File: src/rtl/soc_pkg.sv
// Shared SoC constants: memory widths, requester port ids and lock state encoding.
package soc_pkg;

  localparam int DMEM_WIDTH_DEF = 9;
  localparam int PMEM_WIDTH_DEF = 10;

  localparam logic PORT_CPU = 1'b0;
  localparam logic PORT_DBG = 1'b1;

  typedef enum logic {
    LOCK_IDLE = 1'b0,
    LOCK_HELD = 1'b1
  } lock_state_e;

endpackage

File: src/rtl/dmem_arbiter_rr_arb2.sv
// Two-way round-robin picker with lock override; purely combinational, one-hot grant.
// A requesting lock owner always wins; otherwise a lone requester wins, and on contention the port not granted last wins.
module rr_arb2
  import soc_pkg::*;
(
  input  logic [1:0] i_req,
  input  logic       i_lock_vld,
  input  logic       i_lock_owner,
  input  logic       i_last_gnt,
  output logic [1:0] o_gnt
);

  logic w_other;

  assign w_other = (i_last_gnt == PORT_CPU) ? PORT_DBG : PORT_CPU;

  always_comb begin
    o_gnt = 2'b00;
    if (i_lock_vld && i_req[i_lock_owner]) begin
      o_gnt[i_lock_owner] = 1'b1;
    end else if (i_req == 2'b11) begin
      o_gnt[w_other] = 1'b1;
    end else begin
      o_gnt = i_req;
    end
  end

endmodule

File: src/rtl/dmem_arbiter.sv
// Shares the single-port data RAM between CPU and debug ports; grant is same-cycle, read data returns 2 cycles after grant.
// Requesters hold their request until granted; one RAM access per cycle, bursts bounded by LOCK_MAX.
module dmem_arbiter
  import soc_pkg::*;
#(
  parameter int DMEM_WIDTH = DMEM_WIDTH_DEF,
  parameter int LOCK_MAX   = 8
) (
  input  logic                  i_clk,
  input  logic                  i_rst_n,
  input  logic                  i_req0,
  input  logic                  i_req1,
  input  logic                  i_we0,
  input  logic                  i_we1,
  input  logic                  i_lock0,
  input  logic                  i_lock1,
  input  logic [DMEM_WIDTH-1:0] i_a0,
  input  logic [DMEM_WIDTH-1:0] i_a1,
  input  logic [7:0]            i_wd0,
  input  logic [7:0]            i_wd1,
  output logic                  o_gnt0,
  output logic                  o_gnt1,
  output logic                  o_rvalid0,
  output logic                  o_rvalid1,
  output logic [7:0]            o_rdata,
  output logic                  o_dmem_re,
  output logic                  o_dmem_we,
  output logic [DMEM_WIDTH-1:0] o_dmem_a,
  output logic [7:0]            o_dmem_di,
  input  logic [7:0]            i_dmem_do
);

  localparam logic [7:0] LOCK_MAX_C = 8'(LOCK_MAX);

  lock_state_e           r_lock_state, w_lock_state_nxt;
  logic                  r_lock_owner, w_lock_owner_nxt;
  logic [7:0]            r_lock_cnt, w_lock_cnt_nxt;
  logic                  r_last_gnt;

  logic [1:0]            w_req, w_lock, w_arb_gnt, w_gnt;
  logic                  w_gnt_vld, w_gnt_port, w_gnt_we;
  logic [DMEM_WIDTH-1:0] w_gnt_a;
  logic [7:0]            w_gnt_wd;
  logic [7:0]            w_cnt_inc;

  logic                  r_dmem_re, r_dmem_we, r_tag;
  logic [DMEM_WIDTH-1:0] r_dmem_a;
  logic [7:0]            r_dmem_di;
  logic                  r_rvalid0, r_rvalid1;

  assign w_req  = {i_req1, i_lock1 & 1'b0 | i_req1 & 1'b0 | i_req0 & 1'b0 | 1'b0} | {1'b0, i_req0};
  assign w_lock = {i_lock1, i_lock0};

  rr_arb2 u_rr_arb2 (
    .i_req        (w_req),
    .i_lock_vld   (r_lock_state == LOCK_HELD),
    .i_lock_owner (r_lock_owner),
    .i_last_gnt   (r_last_gnt),
    .o_gnt        (w_arb_gnt)
  );

  // No grant may be issued while reset is asserted.
  assign w_gnt      = w_arb_gnt & {2{i_rst_n}};
  assign w_gnt_vld  = |w_gnt;
  assign w_gnt_port = w_gnt[1];
  assign w_gnt_we   = w_gnt_port ? i_we1 : i_we0;
  assign w_gnt_a    = w_gnt_port ? i_a1  : i_a0;
  assign w_gnt_wd   = w_gnt_port ? i_wd1 : i_wd0;
  assign w_cnt_inc  = r_lock_cnt + 8'd1;

  always_comb begin
    w_lock_state_nxt = r_lock_state;
    w_lock_owner_nxt = r_lock_owner;
    w_lock_cnt_nxt   = r_lock_cnt;
    if (r_lock_state == LOCK_HELD && w_req[r_lock_owner]) begin
      if (w_gnt_vld) begin
        if (!w_lock[r_lock_owner] || w_cnt_inc == LOCK_MAX_C) begin
          w_lock_state_nxt = LOCK_IDLE;
          w_lock_cnt_nxt   = 8'd0;
        end else begin
          w_lock_cnt_nxt   = w_cnt_inc;
        end
      end
    end else begin
      // Unlocked, or the owner dropped its request: a fresh grant may start a new lock.
      w_lock_state_nxt = LOCK_IDLE;
      w_lock_cnt_nxt   = 8'd0;
      if (w_gnt_vld && w_lock[w_gnt_port] && LOCK_MAX_C != 8'd1) begin
        w_lock_state_nxt = LOCK_HELD;
        w_lock_owner_nxt = w_gnt_port;
        w_lock_cnt_nxt   = 8'd1;
      end
    end
  end

  always_ff @(posedge i_clk) begin
    if (!i_rst_n) begin
      r_lock_state <= LOCK_IDLE;
      r_lock_owner <= PORT_CPU;
      r_lock_cnt   <= 8'd0;
      r_last_gnt   <= PORT_DBG;
    end else begin
      r_lock_state <= w_lock_state_nxt;
      r_lock_owner <= w_lock_owner_nxt;
      r_lock_cnt   <= w_lock_cnt_nxt;
      if (w_gnt_vld) begin
        r_last_gnt <= w_gnt_port;
      end
    end
  end

  always_ff @(posedge i_clk) begin
    if (!i_rst_n) begin
      r_dmem_re <= 1'b0;
      r_dmem_we <= 1'b0;
      r_dmem_a  <= '0;
      r_dmem_di <= 8'd0;
      r_tag     <= PORT_CPU;
      r_rvalid0 <= 1'b0;
      r_rvalid1 <= 1'b0;
    end else begin
      r_dmem_re <= w_gnt_vld & ~w_gnt_we;
      r_dmem_we <= w_gnt_vld & w_gnt_we;
      if (w_gnt_vld) begin
        r_dmem_a  <= w_gnt_a;
        r_dmem_di <= w_gnt_wd;
        r_tag     <= w_gnt_port;
      end
      r_rvalid0 <= r_dmem_re & (r_tag == PORT_CPU);
      r_rvalid1 <= r_dmem_re & (r_tag == PORT_DBG);
    end
  end

  assign o_gnt0    = w_gnt[0];
  assign o_gnt1    = w_gnt[1];
  assign o_rvalid0 = r_rvalid0;
  assign o_rvalid1 = r_rvalid1;
  assign o_rdata   = i_dmem_do;
  assign o_dmem_re = r_dmem_re;
  assign o_dmem_we = r_dmem_we;
  assign o_dmem_a  = r_dmem_a;
  assign o_dmem_di = r_dmem_di;

endmodule

File: config.mk
export PLATFORM = asap7
export DESIGN_NAME = dmem_arbiter
export DESIGN_NICKNAME = d
export VERILOG_FILES = /design/src/rtl/soc_pkg.sv /design/src/rtl/dmem_arbiter_rr_arb2.sv /design/src/rtl/dmem_arbiter.sv
export SDC_FILE = /design/constraint.sdc
export NUM_CORES = 1
export LEC_CHECK = 0
export ABC_AREA = 0
export BUFFER_PORTS_ARGS = -buffer_cell BUFx2_ASAP7_75t_R
export CORE_MARGIN = 1
export CORE_UTILIZATION = 45
export CORNER = BC
export DETAILED_ROUTE_END_ITERATION = 12
export PLACE_DENSITY = 0.77
export SLEW_MARGIN = 40
export SYNTH_ARGS = -nofsm -noshare
export SYNTH_HDL_FRONTEND = slang
export SYNTH_HIERARCHICAL = 1
export SYNTH_MINIMUM_KEEP_SIZE = 0
export SYNTH_SLANG_ARGS = --single-unit
File: constraint.sdc
# times in ps, capacitances in fF
create_clock -name i_clk -period 207 [get_ports i_clk]
set_input_delay 0 -clock i_clk [delete_from_list [all_inputs] [get_ports i_clk]]
set_output_delay 0 -clock i_clk [all_outputs]
set_load 1 [all_outputs]
==> flow_summary.yaml <==
detailed_routing:
  firstDrtPassIters: 4
  totalWireLength_um: 641
  ant_nets: 0
  routed_via_density: 6.210
  vias: 2422
  wl_m2_um: 248
  drc: 0
  wl_m4_um: 56
  wl_m3_um: 295
  detail_route.wl_per_cell_um: 1.644
  drtIter0Drc: 59
setup_path:
  max_stage_delay_ps: 48
  critPathRequiredTime_ps: 245
  critPathCaptureType: "register"
  cp.arrival_ps: 239
  crit_chain: "INVx4, INVx4, NAND2x2, OAI21x1, OA21x2, OA21x2, OR3x2, AND5x1, AO21x2"
  cp_max_fo: 5
  critPathLaunchType: "register"
  worstSetupPathType: "register to register"
  slowest_stage: "DFFHQNx1"
floorplanning:
  die_y_um: 9.704
  fp-row-count: 28
  initial_utilization_pct: 46.08
  die-area_sq_um: 94.17
  num_io_pins: 81
  die_x_um: 9.704
  core-area_sq_um: 57.97
power:
  peakVddDrop_mv: 3.078
  power_frac_seq_pct: 47.6
  intPower_w: 0.0004091
  p_clk_share_pct: 22.6
  swShare_pct: 28.53
  powerDensity_nw_per_um2: 15740
  leakage_nw: 22.92
  power_switching_w: 0.0001633
  p_comb_share_pct: 29.9
  power_w: 0.0005725
flow_run:
  max_cap_violations: 0
cells_and_area:
  fin_area_sq_um: 36.38
  layout.nets: 384
  syn_to_final_growth_pct: 36.19
  antenna_cells: 0
  final_cell_mix: "BUFx2 (108), INVx1 (37), DFFHQNx1 (33)"
  layout_commonest_cell: "BUFx2"
  final_util_pct: 62.75
  layout-drive-gt1-share_pct: 57.19
timing:
  rsz0062_at_grt: "yes"
  fin_crit_ps: 201.5
  max_freq_mhz: 4963
  relSlewSlack_pct: 86.56
  final-hold-violation-count: 0
  drv_slew: 0
  fin_ws_ps: 5.507
  worst_pin_slew_ps: 43.01
  finalClockSkew_ps: 2.705
  setup_viol: 0
  period_share_pct: 97.34
  hold_ws_ps: 0.02035
clocking:
  cts-root-buf: "BUFx2"
  cts.path.max_buffers: 2
  clock_latency_ps: 37
  cts_buffers: 5
  clkTransAtPathRegs_ps: 22
  cts_tree: "done"
  clock_sinks: 33
  htreeDepth: 2
logic_synthesis:
  syn_inst: 233
  yosysSeqAreaShare_pct: 36.03
  ys_seq_elements: 33
  syn-cell-area_sq_um: 26.71
  ys.flop_type: "DFFHQNx1"
  synth_warnings: 33
  avgSynthCellArea_sq_um: 0.1146
  synth.net_count: 283
  synthDistinctLibCells: 25
  async_flop_share_pct: 0
global_route:
  grt_overflow_total: 0
  gr-max-usage-layer: "M2"
  grt_usage_pct: 8.168
  grt_pass1_wl_um: 1004
  grt_pass1_vias: 2278
  use_m2_pct: 18.15
  grt_max_degree: 29
  grtUsagem3_pct: 14.92
  use_m4_pct: 2.910
worst_hold_path:
  hold_path_class: "input port to output port"
place:
  place_area_sq_um: 32.56
  hpwl_um: 422.1
  post-place-ws_ps: 0.6268
  io_buffers: 64
  finalWeightedCongestion: 0.5131
status:
  status: "finished clean"
==> worst max-delay path: cells and delay by family, from the launching register on <==
family,cells,cell delay (ps)
buf+inv,2,16
simple gates,3,58
compound gates,4,77
flops,1,48
==> power groups by stage <==
stage	combinational, W	clock (W)	sequential (W)
final	0.000171	0.000129	0.000272
after global routing	0.000178	0.000137	0.000273
after CTS	0.000165	0.000130	0.000272
after detailed placement	0.000148	0	0.000281
after global placement	0.000148	0	0.000281
after floorplan	0.000110	0	0.000281
==> through the flow <==
stage                     std cells  TNS (ps)
after floorplan                 233    -2.263
after global placement          343         0
after detailed placement        343         0
after CTS                       388         0
after global routing            390   -0.3950
final                           390         0
==> sequential cells by signal, indices dropped and copies added, names as in the netlist <==
name and flops:
r_lock_owner 1, o_dmem_we 1, o_dmem_a 9, r_last_gnt 1, r_lock_cnt 8, r_lock_state 1, o_rvalid1 1, o_dmem_di 8
r_tag 1, o_dmem_re 1, o_rvalid0 1
==> worst paths after layout <==
check,from,endpoint,slack (ps),depth (start not counted)
max,r_lock_state,r_lock_cnt[1],6,9
min,i_dmem_do[1],o_rdata[1],0.02,0
max reg2reg,r_lock_state,r_lock_cnt[1],6,9
min reg2reg,r_tag,o_rvalid0,41,1
==> metal layers <==
metal / part of all wire, % / up-vias
M2: 39 / 1241
M1: - / 970
M4: 8.7 / 57
M6: 0 / 0
M7: 0 / -
M3: 46 / 152
M5: 6.4 / 2
==> synth_stat cells, types with 2 or more instances <==
library cell	number	area share, %
NOR3x1	2	1.2
AO21x2	2	0.76
INVx1	37	6.1
AND3x1	6	2.0
NOR2x1	23	7.5
AND4x1	2	0.76
OR3x1	20	6.6
BUFx2	20	5.5
AO21x1	4	1.3
NAND2x1	4	1.3
AND2x2	23	7.5
AND5x1	5	2.2
AOI21x1	3	1.3
DFFHQNx1	33	36
OA21x2	14	5.3
OA211x2	21	9.2
INVx2	3	0.66
AO32x1	4	1.7
==> kinds of logic (layout without fill, tap and decap cells) <==
logic type / after synthesis / in the layout / synth area share [%]
AO/OA/AOI/OAI: 49 / 49 / 20.09
buffers and inverters: 61 / 161 / 12.50
flip-flops: 33 / 33 / 36.03
AND/OR/NAND/NOR: 90 / 91 / 31.39
==> what timing repair did <==
| item | CTS | global route |
|---|---|---|
| hold buffers | 38 | 0 |
| gates resized for setup | 0 | 4 |
| hold endpoints to repair | 24 | 0 |
| setup buffers | 0 | 1 |
| setup endpoints to repair | 0 | 6 |
==> layout make-up <==
cell class,instances,area (sq um)
timing repair buffer,114,8.661
multi-input combinational,140,14.06
inverter,40,1.852
clock buffer,7,0.5540
sequential,33,9.623
fill,308,21.59
tap,56,1.633
Note: power is estimated with default switching activity, not from simulation.
